$ cat config.mk
export PLATFORM = asap7
export DESIGN_NAME = pcs_an_ctrl
export DESIGN_NICKNAME = d
export VERILOG_FILES = /design/src/rtl/pcs_an_pkg.sv /design/src/rtl/pcs_an_match.sv /design/src/rtl/pcs_an_ctrl.sv
export SDC_FILE = /design/constraint.sdc
export NUM_CORES = 1
export LEC_CHECK = 0
export ABC_AREA = 0
export CAP_MARGIN = 25
export CORE_MARGIN = 1.2
export CORE_UTILIZATION = 55
export CORNER = BC
export DETAILED_ROUTE_END_ITERATION = 16
export DONT_BUFFER_PORTS = 1
export GPL_TIMING_DRIVEN = 0
export PLACE_DENSITY_LB_ADDON = 0.12
export SLEW_MARGIN = 10
export SYNTH_ARGS = -nofsm -noshare
export SYNTH_HDL_FRONTEND = slang
export SYNTH_SLANG_ARGS = --single-unit
$ cat constraint.sdc
# times in ps, capacitances in fF
create_clock -name GTX_CLK -period 370 [get_ports GTX_CLK]
set_input_delay 37 -clock GTX_CLK [delete_from_list [all_inputs] [get_ports GTX_CLK]]
set_output_delay 37 -clock GTX_CLK [all_outputs]
set_load 0.5 [all_outputs]
$ cat src/rtl/pcs_an_pkg.sv
// Shared definitions for the 1000BASE-X PCS auto-negotiation controller.
// Provides the xmit encodings, the negotiation state enum, the ACK bit
// position and helpers that clear or set ACK in a 16-bit config word.
package pcs_an_pkg;

    localparam logic [2:0] XmitConfig = 3'b001;
    localparam logic [2:0] XmitIdle   = 3'b010;
    localparam logic [2:0] XmitData   = 3'b100;

    localparam int unsigned AckBit = 14;

    typedef enum logic [2:0] {
        StAnEnable,
        StAnRestart,
        StAbilityDetect,
        StAckDetect,
        StCompleteAck,
        StIdleDetect,
        StLinkOk
    } an_state_e;

    function automatic logic [15:0] clr_ack(input logic [15:0] word);
        logic [15:0] res;
        res         = word;
        res[AckBit] = 1'b0;
        return res;
    endfunction

    function automatic logic [15:0] set_ack(input logic [15:0] word);
        logic [15:0] res;
        res         = word;
        res[AckBit] = 1'b1;
        return res;
    endfunction

endpackage

$ cat src/rtl/pcs_an_match.sv
// Qualifies received /C/ ordered sets for auto-negotiation.
// Ports:
//   clk, rst_n         clock and synchronous active-low reset
//   clear              drop all match history (asserted on a state change)
//   cfg_valid          one-cycle strobe: cfg_word holds a received config word
//   cfg_word           received config word
//   ability_match      same ACK-masked word seen on three consecutive strobes
//   ack_match          ability_match and ACK set on three consecutive strobes
//   stored_word        last ACK-masked word that started a match run
module pcs_an_match
    import pcs_an_pkg::*;
(
    input  logic        clk,
    input  logic        rst_n,
    input  logic        clear,
    input  logic        cfg_valid,
    input  logic [15:0] cfg_word,
    output logic        ability_match,
    output logic        ack_match,
    output logic [15:0] stored_word
);

    logic [1:0]  cfg_cnt_q;
    logic [1:0]  ack_cnt_q;
    logic [15:0] word_q;

    always_ff @(posedge clk) begin
        if (!rst_n || clear) begin
            cfg_cnt_q <= 2'd0;
            ack_cnt_q <= 2'd0;
            word_q    <= 16'h0000;
        end else if (cfg_valid) begin
            if (clr_ack(cfg_word) == word_q) begin
                if (cfg_cnt_q != 2'd3) begin
                    cfg_cnt_q <= cfg_cnt_q + 2'd1;
                end
            end else begin
                // A new word restarts the run and counts as its first sighting.
                cfg_cnt_q <= 2'd1;
                word_q    <= clr_ack(cfg_word);
            end
            if (cfg_word[AckBit]) begin
                if (ack_cnt_q != 2'd3) begin
                    ack_cnt_q <= ack_cnt_q + 2'd1;
                end
            end else begin
                ack_cnt_q <= 2'd0;
            end
        end
    end

    assign ability_match = (cfg_cnt_q == 2'd3);
    assign ack_match     = (ack_cnt_q == 2'd3) && ability_match;
    assign stored_word   = word_q;

endmodule

$ cat src/rtl/pcs_an_ctrl.sv
// Reduced Clause 37 auto-negotiation controller for the 1000BASE-X PCS.
// Sequences xmit (CONFIGURATION -> IDLE -> DATA), drives the advertised
// config word and latches the link partner's ability.
// Ports:
//   GTX_CLK, mr_main_reset   clock and synchronous active-low reset
//   mr_an_enable             1 = negotiate, 0 = go straight to DATA on sync
//   mr_restart_an            level-sensitive negotiation restart
//   mr_adv_ability           local ability word (ACK bit ignored)
//   sync_status              receive synchronizer locked
//   rx_config_valid/_reg     received /C/ strobe and word
//   rx_idle                  /I/ currently being received
//   xmit                     one-hot transmit mode
//   tx_config_reg            config word to transmit
//   mr_lp_adv_ability        latched link-partner ability
//   mr_an_complete, link_ok  status flags
module pcs_an_ctrl
    import pcs_an_pkg::*;
#(
    parameter int unsigned LINK_TIMER = 1250000,
    parameter int unsigned TMR_W      = $clog2(LINK_TIMER)
) (
    input  logic        GTX_CLK,
    input  logic        mr_main_reset,
    input  logic        mr_an_enable,
    input  logic        mr_restart_an,
    input  logic [15:0] mr_adv_ability,
    input  logic        sync_status,
    input  logic        rx_config_valid,
    input  logic [15:0] rx_config_reg,
    input  logic        rx_idle,
    output logic [2:0]  xmit,
    output logic [15:0] tx_config_reg,
    output logic [15:0] mr_lp_adv_ability,
    output logic        mr_an_complete,
    output logic        link_ok
);

    localparam logic [TMR_W-1:0] TmrLoad = TMR_W'(LINK_TIMER - 1);

    an_state_e        state_q, state_d;
    logic [TMR_W-1:0] timer_q;
    logic             timer_zero;
    logic             restart_req;
    logic             state_change;
    logic             tmr_load;
    logic             tmr_run;
    logic             ability_match;
    logic             ack_match;
    logic [15:0]      stored_word;

    pcs_an_match u_match (
        .clk           (GTX_CLK),
        .rst_n         (mr_main_reset),
        .clear         (state_change),
        .cfg_valid     (rx_config_valid),
        .cfg_word      (rx_config_reg),
        .ability_match (ability_match),
        .ack_match     (ack_match),
        .stored_word   (stored_word)
    );

    assign timer_zero   = (timer_q == '0);
    assign restart_req  = mr_restart_an && mr_an_enable;
    assign state_change = (state_d != state_q);

    always_comb begin
        state_d = state_q;
        if (!sync_status && state_q != StAnEnable) begin
            state_d = StAnEnable;
        end else if (restart_req) begin
            state_d = StAnRestart;
        end else begin
            case (state_q)
                StAnEnable: begin
                    if (mr_an_enable)     state_d = StAnRestart;
                    else if (sync_status) state_d = StLinkOk;
                end
                StAnRestart: begin
                    if (timer_zero) state_d = StAbilityDetect;
                end
                StAbilityDetect: begin
                    if (ability_match && stored_word != 16'h0000) state_d = StAckDetect;
                end
                StAckDetect: begin
                    if (ack_match) begin
                        state_d = StCompleteAck;
                    end else if (ability_match && stored_word == 16'h0000) begin
                        state_d = StAnEnable;
                    end
                end
                StCompleteAck: begin
                    if (timer_zero) state_d = StIdleDetect;
                end
                StIdleDetect: begin
                    if (rx_idle && timer_zero) state_d = StLinkOk;
                end
                StLinkOk: begin
                    if (mr_an_enable && rx_config_valid) state_d = StAnEnable;
                end
                default: state_d = StAnEnable;
            endcase
        end
    end

    // Reload on entry to a timed state, while restart is held, and whenever
    // IDLE_DETECT sees a non-idle cycle.
    always_comb begin
        tmr_load = 1'b0;
        if (state_change && (state_d == StAnRestart || state_d == StCompleteAck ||
                             state_d == StIdleDetect)) begin
            tmr_load = 1'b1;
        end
        if (state_d == StAnRestart && restart_req) begin
            tmr_load = 1'b1;
        end
        if (state_q == StIdleDetect && state_d == StIdleDetect && !rx_idle) begin
            tmr_load = 1'b1;
        end
        tmr_run = !state_change && (state_q == StAnRestart || state_q == StCompleteAck ||
                                    state_q == StIdleDetect);
    end

    // Outputs are registered from the next state so they move on the same
    // edge as the state register.
    always_ff @(posedge GTX_CLK) begin
        if (!mr_main_reset) begin
            state_q           <= StAnEnable;
            timer_q           <= '0;
            xmit              <= XmitConfig;
            tx_config_reg     <= 16'h0000;
            mr_lp_adv_ability <= 16'h0000;
            mr_an_complete    <= 1'b0;
            link_ok           <= 1'b0;
        end else begin
            state_q <= state_d;

            if (tmr_load) begin
                timer_q <= TmrLoad;
            end else if (tmr_run && !timer_zero) begin
                timer_q <= timer_q - 1'b1;
            end

            case (state_d)
                StIdleDetect: xmit <= XmitIdle;
                StLinkOk:     xmit <= XmitData;
                default:      xmit <= XmitConfig;
            endcase

            case (state_d)
                StAnEnable, StAnRestart: tx_config_reg <= 16'h0000;
                StAbilityDetect:         tx_config_reg <= clr_ack(mr_adv_ability);
                StAckDetect:             tx_config_reg <= set_ack(mr_adv_ability);
                default:                 tx_config_reg <= tx_config_reg;
            endcase

            if (state_q == StAckDetect && state_d == StCompleteAck) begin
                mr_lp_adv_ability <= stored_word;
            end

            mr_an_complete <= (state_d == StLinkOk) && mr_an_enable;
            link_ok        <= (state_d == StLinkOk);
        end
    end

endmodule

* Word-level counts from Yosys, hierarchy flattened *
Index checks and enable logic that the tools add are counted.

cells by class
  add/sub/neg operators = 3
  equality and inequality tests = 20
  muxes and demuxes = 23
  bitwise operators = 2
  reduce and logical (&&, ||, !) cells = 38

operators by type and width
  cell                   number
  $pmux 16 s3            1
  $mux 21                2
  $mux 3                 11
  $logic_not 21->1       1
  $pmux 3 s7             1
  $sub 21x1->21 const B  1
  $eq 3x3->1 const B     6
  $logic_not 16->1       1
  $reduce_bool 16->1     1
  $eq 15x15->1           1
  $logic_and 1x1->1      15
  $eq 3x2->1 const B     4
  $mux 2                 4
  $eq 3x1->1 const B     2
  $logic_not 3->1        2
  $ne 2x2->1 const B     3
  $pmux 3 s2             1
  $reduce_and 2->1       3
  $reduce_bool 3->1      2
  $logic_not 1->1        5
  $logic_or 1x1->1       5
  $add 2x1->2 const B    2
  $eq 2x2->1 const B     2
  $reduce_or 2->1        2
  other kinds (5)        8

storage, ports and cells
  register bits = 79
  input port bits = 39
  output and inout bits = 37
  word-level logic and storage cells = 97

* Depth between registers and ports, before layout *
Gate-level depths: netlist (run 1).

  depth in word-level cells = 15
  depth in mapped cells = 10
  depth with buffers taken out = 8

* Modules after synthesis *
Synthesis (run 1) repeated with hierarchy kept, for this count alone.

unflattened totals
  cell total of the unflattened synthesis = 497
  area, all modules = 63.817 sq um

modules (own cells, without submodules)
  module        instances  cells each  area an instance (sq um)  sequential area each (sq um)
  pcs_an_ctrl   1          367         46.889                    17.788
  pcs_an_match  1          130         16.927                    5.540

* Worst setup path before layout (run 1) *
No wires, ideal clock.

  path type = flip-flop to flip-flop
  start = register timer_q[0]
  end = register u_match.word_q[10] (netlist: u_match.stored_word[10])
  library setup time = 10.1 ps
  data arrival time = 261.7 ps
  data required time = 359.9 ps
  setup slack = 98.2 ps
  cell stages (with the launch flop) = 10
  buffers on the path = 1
  period minus slack after synthesis = 271.8 ps
  cells stage by stage = DFFHQNx1 AND5x2 AND3x4 AO21x1 AO32x2 NAND3x1 AOI211x1 AND2x4 BUFx4f OA211x2

on the way
  word-level cells in the longest chain between the ends = 8
  elaborated cells between the ends (all ways) = 10
  those cells by class = eq/ne: 1; mux: 6; reduce/logical: 3

ends and longest elaborated chain
  element                   RTL line            text
  start: declaration        pcs_an_ctrl.sv:41   logic [TMR_W-1:0] timer_q;
  start signal: assignment  pcs_an_ctrl.sv:138  timer_q <= TmrLoad;
  start signal: assignment  pcs_an_ctrl.sv:140  timer_q <= timer_q - 1'b1;
  $logic_not 21->1 (*)      pcs_an_ctrl.sv:62   assign timer_zero = (timer_q == '0);
  $logic_and 1x1->1         pcs_an_ctrl.sv:95   if (rx_idle && timer_zero) state_d = StLinkOk;
  $mux 3                    pcs_an_ctrl.sv:95
  $pmux 3 s7 (*)            pcs_an_ctrl.sv:73   case (state_q)
  $mux 3 (*)                pcs_an_ctrl.sv:70   end else if (restart_req) begin
  $mux 3 (*)                pcs_an_ctrl.sv:68   if (!sync_status && state_q != StAnEnable) begin
  $ne 3x3->1 (*)            pcs_an_ctrl.sv:64   assign state_change = (state_d != state_q);
  $logic_or 1x1->1 (*)      pcs_an_match.sv:28  if (!rst_n || clear) begin
  end signal: assignment    pcs_an_match.sv:40  word_q <= clr_ack(cfg_word);
  end: declaration          pcs_an_match.sv:25  logic [15:0] word_q;

Mark *: on every way between the ends. The rest lies on a longest branch, timed or not.
A chain may end at the register's enable or synchronous reset.

* Worst setup path in the final report (run 1) *
  start = register timer_q[0]
  end = register u_match.word_q[12] (netlist: u_match.stored_word[12])

Same word-level chain as after synthesis.

==> results of run 1 <==
worst reg2reg max path, stage delays in order (launching register included):
cell and delay [ps]:
DFFHQNx1 56, AND5x2 38, AND3x4 27, AO21x1 18, AO32x2 32, NAND3x1 20
AOI211x1 30, AND2x4 27, BUFx4f 21, OA211x2 28
stage by stage:
| stage | setup slack, ps | instances |
|---|---|---|
| floorplan | 98.2 | 462 |
| global placement | 73.3 | 538 |
| detailed placement | 73.2 | 538 |
| CTS | 76.0 | 602 |
| global route | 64.8 | 616 |
| finish | 73.8 | 616 |
how the worst max path moves through the flow:
stage / from / end / cells after the start
after detailed placement: timer_q[0] / u_match.stored_word[8] / 9
after global placement: timer_q[0] / u_match.stored_word[11] / 9
after CTS: timer_q[0] / u_match.stored_word[12] / 9
after global routing: timer_q[0] / timer_q[11] / 8
after floorplan: timer_q[0] / u_match.stored_word[10] / 9
final: timer_q[0] / u_match.stored_word[12] / 9
cell usage in the layout (no fill, tap or decap), types with 7 or more instances in the layout:
cell and count:
NAND2x1 50, AND4x1 12, XNOR2x2 16, AO21x1 10
NOR2x1 8, OR4x1 8, AND3x1 21, BUFx3 8
OR3x1 10, INVx1 68, DFFHQNx1 79, OA21x2 20
AOI21x1 8, BUFx2 89, AO32x1 18, OA211x2 46
OA31x2 7, AND2x2 13
routing by layer:
| layer | wire length (µm) | track usage | vias to the layer above |
|---|---|---|---|
| M7 | 0 | 0 | - |
| M3 | 627 | 0.192 | 235 |
| M4 | 108 | 0.0393 | 63 |
| M2 | 438 | 0.182 | 2359 |
| M5 | 45 | 0.0218 | 0 |
| M1 | - | - | 1777 |
| M6 | 0 | 0 | 0 |
cell usage after synthesis:
library cell	instances	area share
XNOR2x2	16	0.042
NOR3x2	1	0.0048
BUFx2	18	0.021
AND3x1	21	0.030
AOI221x1	1	0.0033
AND2x2	13	0.019
OR5x1	5	0.0095
NOR2x1	8	0.011
NOR2x2	1	0.0024
AO221x1	2	0.0048
AO32x2	1	0.0021
AO211x2	3	0.011
OR3x2	1	0.0017
AO21x1	10	0.014
OR4x1	8	0.013
OA21x2	20	0.033
AO31x2	5	0.019
AND5x1	3	0.0057
AND2x4	1	0.0024
AND3x4	3	0.010
AND4x1	12	0.020
AO22x1	1	0.0021
OR2x2	3	0.0043
AOI21x1	8	0.015
AO32x1	18	0.034
TIELOx1	1	0.00072
BUFx6f	1	0.0024
OR3x1	10	0.014
NAND2x1	50	0.072
OA211x2	46	0.088
INVx1	68	0.049
DFFHQNx1	79	0.38
AND5x2	1	0.0048
NAND3x1	1	0.0026
BUFx3	8	0.011
BUFx4f	1	0.0019
OAI21x1	3	0.0057
OA31x2	7	0.025
AOI211x1	3	0.0086
kinds of logic after synthesis:
group / Yosys count / share of synthesized area
AO/OA/AOI/OAI: 128 / 0.267
other: 1 / 0.000715
buffers and inverters: 96 / 0.0858
flip-flops: 79 / 0.377
AND/OR/NAND/NOR: 142 / 0.227
XOR/XNOR: 16 / 0.0420
where the power goes:
part / internal (W) / switching, W
combinational: 0.000229 / 0.000260
clock: 0.0000857 / 0.000125
sequential: 0.000391 / 0.0000410
cell type report:
cell class / count / area, µm² / area share
tie cells: 1 / 0.0437 / 0.000627
inverters: 68 / 2.97 / 0.0426
multi-input cells: 286 / 32.8 / 0.471
plain buffers: 28 / 2.27 / 0.0326
well taps: 76 / 2.22 / 0.0318
clock buffers: 12 / 1.24 / 0.0178
clock inverters: 4 / 0.627 / 0.00899
flip-flops and latches: 79 / 23.0 / 0.330
repair buffers: 62 / 4.52 / 0.0648
what timing repair did:
action | in CTS | in global routing
resized for setup | 0 | 0
hold buffers | 48 | 14
hold endpoints to repair | 32 | 14
==> out/results.tsv, run 1 <==
metric	value	unit
Initial Util	0.569	
VDD IR max	7.15	mV
first-pass GRT wire length	1930	µm
ratio of cells with drive above 1 in the final layout	0.422	
total power	0.00113	W
clk buf depth	2	
Final period util	0.801	
Synth Cell Area	61.1	µm²
Yosys cell types	39	
global placer's final weighted congestion	0.523	
worst hold path endpoint	u_match.stored_word[12]	
synthesized flop and latch total	79	
total track usage	0.0896	
Antenna diodes	0	
largest fanout on the critical path	10	
initial DRC count	61	
hold path depth	2	
slowest CP cell	DFFHQNx1	
Hold Slack	5.31	ps
Mapped Avg Cell Area	0.132	µm²
Max Cap Viol	0	
Routed WL	1220	µm
Fin. Hold Viols	0	
design area	69.8	µm²
TritonCTS clock tree	built	
drt pass-1 iters	4	
status	finished, final reports clean	
FMAX	3380	MHz
static leakage	44.4	nW
Synth Warn #	1	
worst r2r src	timer_q[0]	
Synthesized Nets	501	
Syn Inst Count	462	
CP delay by family, top	simple AND/OR/NAND/NOR gates	
Required @ worst endpoint	420	ps
Net count, final	574	
post-route ant nets	0	
total CTS buffers	9	
worst min path class	in -> reg	
Final Util	0.649	
Port Buf Inserts	0	
max reg flops	21	
hpwl dp	876	µm
largest net degree at the start of global routing	15	
reg2reg end	u_match.stored_word[12]	
Buf+Inv Stages, Crit Path	1	
Cell Rows	38	
sequential-to-total area share from yosys stat	0.377	
crit path cell chain	AND5x2, AND3x4, AO21x1, AO32x2, NAND3x1, AOI211x1, AND2x4, BUFx4f, OA211x2	
power density cells	16200	mW/mm²
max incr delay on CP	56	ps
chip width	12.9	µm
Final Setup Violations	0	
vias in the first global route	4088	
Clock Latency Late Sink	51	ps
Max Slew Vio Count	0	
root buf cell	BUFx2	
I/O pins	76	
Worst-Margin Slew	89.7	ps
core footprint	107	µm²
Clock Sinks	79	
Via density	7.20	
RSZ-0062 raised after global routing	false	
H-Tree Depth	3	
Slew HR	0.720	
dpl cell area	63.4	µm²
Die Span Y	12.9	µm
routed via count	4434	
critical hold path startpoint	rx_config_reg[12]	
crit path capture type	flop	
global route overflow	0	
CP Launch Type	flop	
P&R area growth vs syn	14.1	%
clk slew on worst S/H paths	30	ps
# fillers	535	
postcts setup bufs	0	
worst path arrival time	346	ps
Worst Skew	5.78	ps
Setup CP Type	reg -> reg	
Die ar.	168	µm²
fin crit period	296	ps
r2r setup slk	74	ps
worst r2r path cells	9	
DR WL/cell	1.98	µm
DRC viols	0	
TNS Setup	0	ps
Power figures use the tool's default switching activity.
==> run 2: changes to the inputs <==
==> constraint.sdc (replaced) <==
# times in ps, capacitances in fF
create_clock -name GTX_CLK -period 270 [get_ports GTX_CLK]
set_input_delay 27 -clock GTX_CLK [delete_from_list [all_inputs] [get_ports GTX_CLK]]
set_output_delay 27 -clock GTX_CLK [all_outputs]
set_load 0.5 [all_outputs]
==> out/results.tsv, run 2 (synthesis gave the netlist of run 1 again) <==
metric	value	unit
vias in the first global route	4487	
ratio of cells with drive above 1 in the final layout	0.507	
post-route ant nets	0	
slowest CP cell	DFFHQNx2	
Hold Slack	6.20	ps
Die ar.	168	µm²
drt pass-1 iters	4	
chip width	12.9	µm
Initial Util	0.569	
worst min path class	in -> reg	
CP delay by family, top	simple AND/OR/NAND/NOR gates	
root buf cell	BUFx2	
commonest non-fill, non-tap cell in the layout	BUFx2	
worst setup margin	-0.593	ps
fin crit period	271	ps
M2 WL	460	µm
first-pass GRT wire length	2120	µm
global route overflow	0	
crit path capture type	flop	
hpwl dp	887	µm
clk buf depth	2	
largest fanout on the critical path	10	
routed via count	4909	
total power	0.00173	W
commonest non-fill, non-tap cells in the layout	105 x BUFx2, 73 x DFFHQNx1, 66 x INVx1, 50 x NAND2x1, 46 x OA211x2	
H-Tree Depth	3	
Buf+Inv Stages, Crit Path	3	
Worst-Margin Slew	57.3	ps
clk slew on worst S/H paths	30	ps
Via density	7.23	
worst path arrival time	312	ps
DRC viols	0	
hold path depth	3	
reg2reg end	timer_q[11]	
largest net degree at the start of global routing	14	
Clock Sinks	79	
Die Span Y	12.9	µm
Required @ worst endpoint	311	ps
total CTS buffers	9	
Final Setup Violations	4	
Net count, final	638	
initial DRC count	71	
worst r2r src	timer_q[16]	
Final period util	1.00	
Routed WL	1340	µm
routed wl M3	702	µm
worst hold path endpoint	u_match.stored_word[4]	
status	complete, but fails checks	
Port Buf Inserts	0	
Final Util	0.708	
TritonCTS clock tree	built	
Cell Rows	38	
I/O pins	76	
failing checks	negative setup slack	
wire length on M4	125	µm
Fin. Hold Viols	0	
core footprint	107	µm²
design area	76.0	µm²
static leakage	51.6	nW
dpl cell area	63.4	µm²
power density cells	22700	mW/mm²
worst r2r path cells	11	
Max Slew Vio Count	0	
DR WL/cell	1.97	µm
P&R area growth vs syn	24.4	%
global placer's final weighted congestion	0.525	
VDD IR max	11.0	mV
max incr delay on CP	52	ps
RSZ-0062 raised after global routing	true	
r2r setup slk	-0.6	ps
CP Launch Type	flop	
Antenna diodes	0	
total track usage	0.0984	
Clock Latency Late Sink	50	ps
max reg flops	21	
crit path cell chain	AND4x1, AND3x4, AO21x1, AO32x2, NAND3x1, BUFx3, AO211x2, BUFx3, AOI211x1, BUFx6f, AND3x1	
Setup CP Type	reg -> reg	
critical hold path startpoint	rx_config_reg[4]	
Max Cap Viol	0	
Slew HR	0.821	
Worst Skew	4.50	ps
CP dominant cell by count	BUFx3	
FMAX	3700	MHz
==> run 2: cell count changes in the layout (fill, tap and decap cells not counted), sizes merged <==
cell,delta
INV,-1
OR2,+1
BUF,+64
CKINVDC,-1
==> run 2: through the flow <==
| stage | std cells | setup WS, ps | setup TNS, ps |
|---|---|---|---|
| 3_5_place_dp | 538 | -23.3 | -654 |
| 5_1_grt | 679 | -6.63 | -132 |
| 4_1_cts | 665 | -2.33 | -16.7 |
| 6_report | 679 | -0.593 | -1.12 |
| 2_1_floorplan | 462 | 0.424 | 0 |
| 3_3_place_gp | 538 | -21.5 | -558 |
==> run 2: layout make-up <==
| cell class | instances | area, µm² |
|---|---|---|
| plain buffers | 28 | 2.65 |
| clock buffers | 13 | 1.44 |
| clock inverters | 2 | 0.233 |
| fillers | 550 | 31.4 |
| inverters | 68 | 3.00 |
| multi-input cells | 287 | 33.4 |
| flip-flops and latches | 79 | 23.1 |
| well taps | 76 | 2.22 |
| tie cells | 1 | 0.0437 |
| repair buffers | 125 | 9.97 |
==> run 2: timing repair <==
action,in CTS,in global routing
hold buffers,82,0
endpoints found under the setup margin,55,51
gates cloned,2,2
setup buffers,28,12
pin swaps,12,29
resized for setup,23,11
hold endpoints to repair,35,0
==> run 2: tightest hold or removal path: cells and delay by family <==
| kind | cells | cell delay (ps) |
|---|---|---|
| buffers and inverters | 2 | 22 |
| AO/OA/AOI/OAI | 1 | 21 |
==> run 2: worst max path at each step <==
stage	start	to	slack [ps]	cells after the start
floorplan	timer_q[0]	timer_q[15]	0.4	9
global placement	timer_q[0]	u_match.stored_word[13]	-22	9
detailed placement	timer_q[0]	u_match.stored_word[8]	-23	9
CTS	timer_q[16]	u_match.stored_word[2]	-2	9
global route	state_q[2]	timer_q[15]	-7	10
finish	timer_q[16]	timer_q[11]	-0.6	11
==> run 2: layer usage <==
layer,GRT usage,vias to the layer above,part of all wire
M4,0.0410,70,0.093
M2,0.202,2639,0.34
M3,0.211,295,0.52
M7,0,-,0
M1,-,1905,-
M6,0,0,0
M5,0.0238,0,0.038
==> run 2: report_power, final <==
group          switching [W]  internal, W  total, W  leakage [nW]
Clock               0.000163     0.000128  0.000291          1.30
Sequential         0.0000446     0.000540  0.000584          13.1
Combinational       0.000409     0.000444  0.000853          37.1
==> run 3: changes to the inputs <==
--- a/config.mk
+++ b/config.mk
@@ -5,11 +5,12 @@
 export SDC_FILE = /design/constraint.sdc
 export NUM_CORES = 1
 export LEC_CHECK = 0
-export ABC_AREA = 0
+export ABC_AREA = 1
 export CAP_MARGIN = 25
 export CORE_MARGIN = 1.2
 export CORE_UTILIZATION = 55
 export CORNER = BC
+export CTS_BUF_LIST = BUFx4_ASAP7_75t_R
 export DETAILED_ROUTE_END_ITERATION = 16
 export DONT_BUFFER_PORTS = 1
 export GPL_TIMING_DRIVEN = 0
==> out/results.tsv, run 3 <==
metric	value	unit
clk buf depth	2	
slowest CP cell	DFFHQNx2	
CP Launch Type	flop	
first-pass GRT wire length	2170	µm
largest fanout on the critical path	6	
VDD IR max	14.4	mV
Syn Inst Count	527	
Hold Slack	3.53	ps
most frequent cells after synthesis	81 x INVx1, 79 x DFFHQNx1, 62 x NAND2x1	
fin crit period	285	ps
FMAX	3510	MHz
Fin. Hold Viols	0	
core footprint	118	µm²
commonest non-fill, non-tap cells in the layout	78 x INVx1, 73 x DFFHQNx1, 64 x BUFx2, 60 x NAND2x1, 38 x BUFx3	
commonest non-fill, non-tap cell in the layout	INVx1	
Final Non-Filler Cells	710	
total track usage	0.0922	
Cell Rows	40	
I/O pins	76	
global route overflow	0	
Final period util	1.06	
total CTS buffers	9	
Setup CP Type	reg -> reg	
status	complete, but fails checks	
RSZ-0062 raised after global routing	true	
crit path capture type	flop	
post-route ant nets	0	
root buf cell	BUFx4	
DR WL/cell	1.85	µm
placed cell count	607	
Final Util	0.684	
Synth Cell Area	66.5	µm²
power density cells	23200	mW/mm²
most common cell in the synthesized netlist	INVx1	
worst r2r path cells	14	
Antenna diodes	0	
Worst Skew	3.19	ps
CP dominant cell by count	NOR2x2	
Worst Setup EP	timer_q[5]	
Routed WL	1320	µm
clk slew on worst S/H paths	18	ps
Slew HR	0.709	
worst min path class	in -> reg	
Via density	6.63	
top cells by area, synth	DFFHQNx1 35%, NAND2x1 8.2%, NAND3x1 6.3%, XOR2x2 6.0%, INVx1 5.3%	
worst setup margin	-15.3	ps
reg2reg end	timer_q[5]	
Initial Util	0.565	
DRC viols	0	
Die Span Y	13.4	µm
max reg flops	21	
initial DRC count	99	
Async SR Flop Fraction	0	
Port Buf Inserts	0	
Die ar.	180	µm²
Synth Warn #	1	
Final Setup Violations	31	
Post-synth top flop	DFFHQNx1	
crit path cell chain	NAND2x1, NOR2x1, NAND2x1, NOR2x2, NAND3x2, NOR2x2, NOR2x1, OAI21x1, XOR2x2, NOR2x2, BUFx6f, BUFx3, AO21x1, AOI21x1	
max incr delay on CP	45	ps
Synthesized Nets	566	
ratio of cells with drive above 1 in the final layout	0.392	
global placer's final weighted congestion	0.548	
Clock Sinks	79	
drt pass-1 iters	4	
Net count, final	664	
TritonCTS clock tree	built	
total power	0.00187	W
top cell type by total area after synthesis	DFFHQNx1	
H-Tree Depth	3	
routed via count	4708	
Yosys cell types	33	
vias in the first global route	4576	
P&R area growth vs syn	21.0	%
area share of the largest cell type after synthesis	0.346	
chip width	13.4	µm
worst path arrival time	321	ps
Worst-Margin Slew	93.0	ps
Mapped Avg Cell Area	0.126	µm²
largest net degree at the start of global routing	13	
Required @ worst endpoint	305	ps
synthesized flop and latch total	79	
hpwl dp	920	µm
worst r2r src	timer_q[9]	
Max Cap Viol	0	
CP startpoint	timer_q[9]	
sequential-to-total area share from yosys stat	0.346	
Max Slew Vio Count	0	
failing checks	negative setup slack	
r2r setup slk	-15	ps
static leakage	53.3	nW
Clock Latency Late Sink	48	ps
## run 3: logic make-up (layout without fill, tap and decap cells)
| group | count (synthesis) | after routing | synth area share |
|---|---|---|---|
| AOI/OAI and AO/OA | 116 | 116 | 0.186 |
| other | 1 | 1 | 0.000657 |
| DFF | 79 | 79 | 0.346 |
| and+or+nand+nor | 189 | 189 | 0.301 |
| xor gates and xnor gates | 31 | 31 | 0.0747 |
| buffers and inverters | 111 | 214 | 0.0911 |
## run 3: per-layer routing
layer | up-vias | routed length [µm] | GRT usage | part of all wire
M7 | - | 0 | 0 | 0
M6 | 0 | 0 | 0 | 0
M5 | 0 | 54 | 0.0302 | 0.041
M4 | 54 | 137 | 0.0322 | 0.10
M3 | 275 | 607 | 0.176 | 0.46
M2 | 2486 | 517 | 0.213 | 0.39
M1 | 1893 | - | - | -
## run 3: stage by stage
step / TNS [ps] / setup slack, ps / area (µm²)
finish: -293 / -15.3 / 80.5
global placement: -1736 / -46.4 / 70.5
floorplan: -663 / -23.2 / 68.2
global route: -664 / -28.0 / 80.5
detailed placement: -1792 / -47.3 / 70.5
CTS: -317 / -13.7 / 79.3
## run 3: layout make-up
class                   instances  area [µm²]
tie cells                       1      0.0437
plain buffers                  28        2.84
clock buffers                  10        1.02
clock inverters                 6       0.365
well taps                      80        2.33
flip-flops and latches         79        23.1
fillers                       653        37.3
repair buffers                 87        7.51
inverters                      83        3.72
multi-input cells             336        39.6
## run 3: worst min-delay path by stage
stage                           endpoint  depth (start not counted)               from
finish              u_match.ack_cnt_q[0]                          2  rx_config_reg[14]
floorplan               tx_config_reg[0]                          1  mr_adv_ability[0]
CTS                     tx_config_reg[3]                          3  mr_adv_ability[3]
detailed placement      tx_config_reg[4]                          1  mr_adv_ability[4]
global route        u_match.ack_cnt_q[0]                          2  rx_config_reg[14]
global placement        tx_config_reg[3]                          1  mr_adv_ability[3]
## run 3: where the power goes
group / total, W / internal [W] / switching (W)
clock: 0.000251 / 0.0000962 / 0.000155
combinational: 0.00104 / 0.000474 / 0.000569
sequential: 0.000578 / 0.000533 / 0.0000454
total: 0.00187 / 0.00110 / 0.000769
## run 3: timing repair
item / CTS / global route
setup buffers: 27 / 9
hold buffers: 47 / 0
hold endpoints to repair: 31 / 0
pin swaps: 15 / 4
setup endpoints to repair: 65 / 58
gates resized for setup: 26 / 7
gates cloned: 4 / 0
## run 3: critical path, delay by kind of cell, from the launching register on
kind / cells / cell delay (ps)
flops: 1 / 45
simple gates: 8 / 116
buf+inv: 2 / 33
xor+xnor: 1 / 32
compound gates: 3 / 40
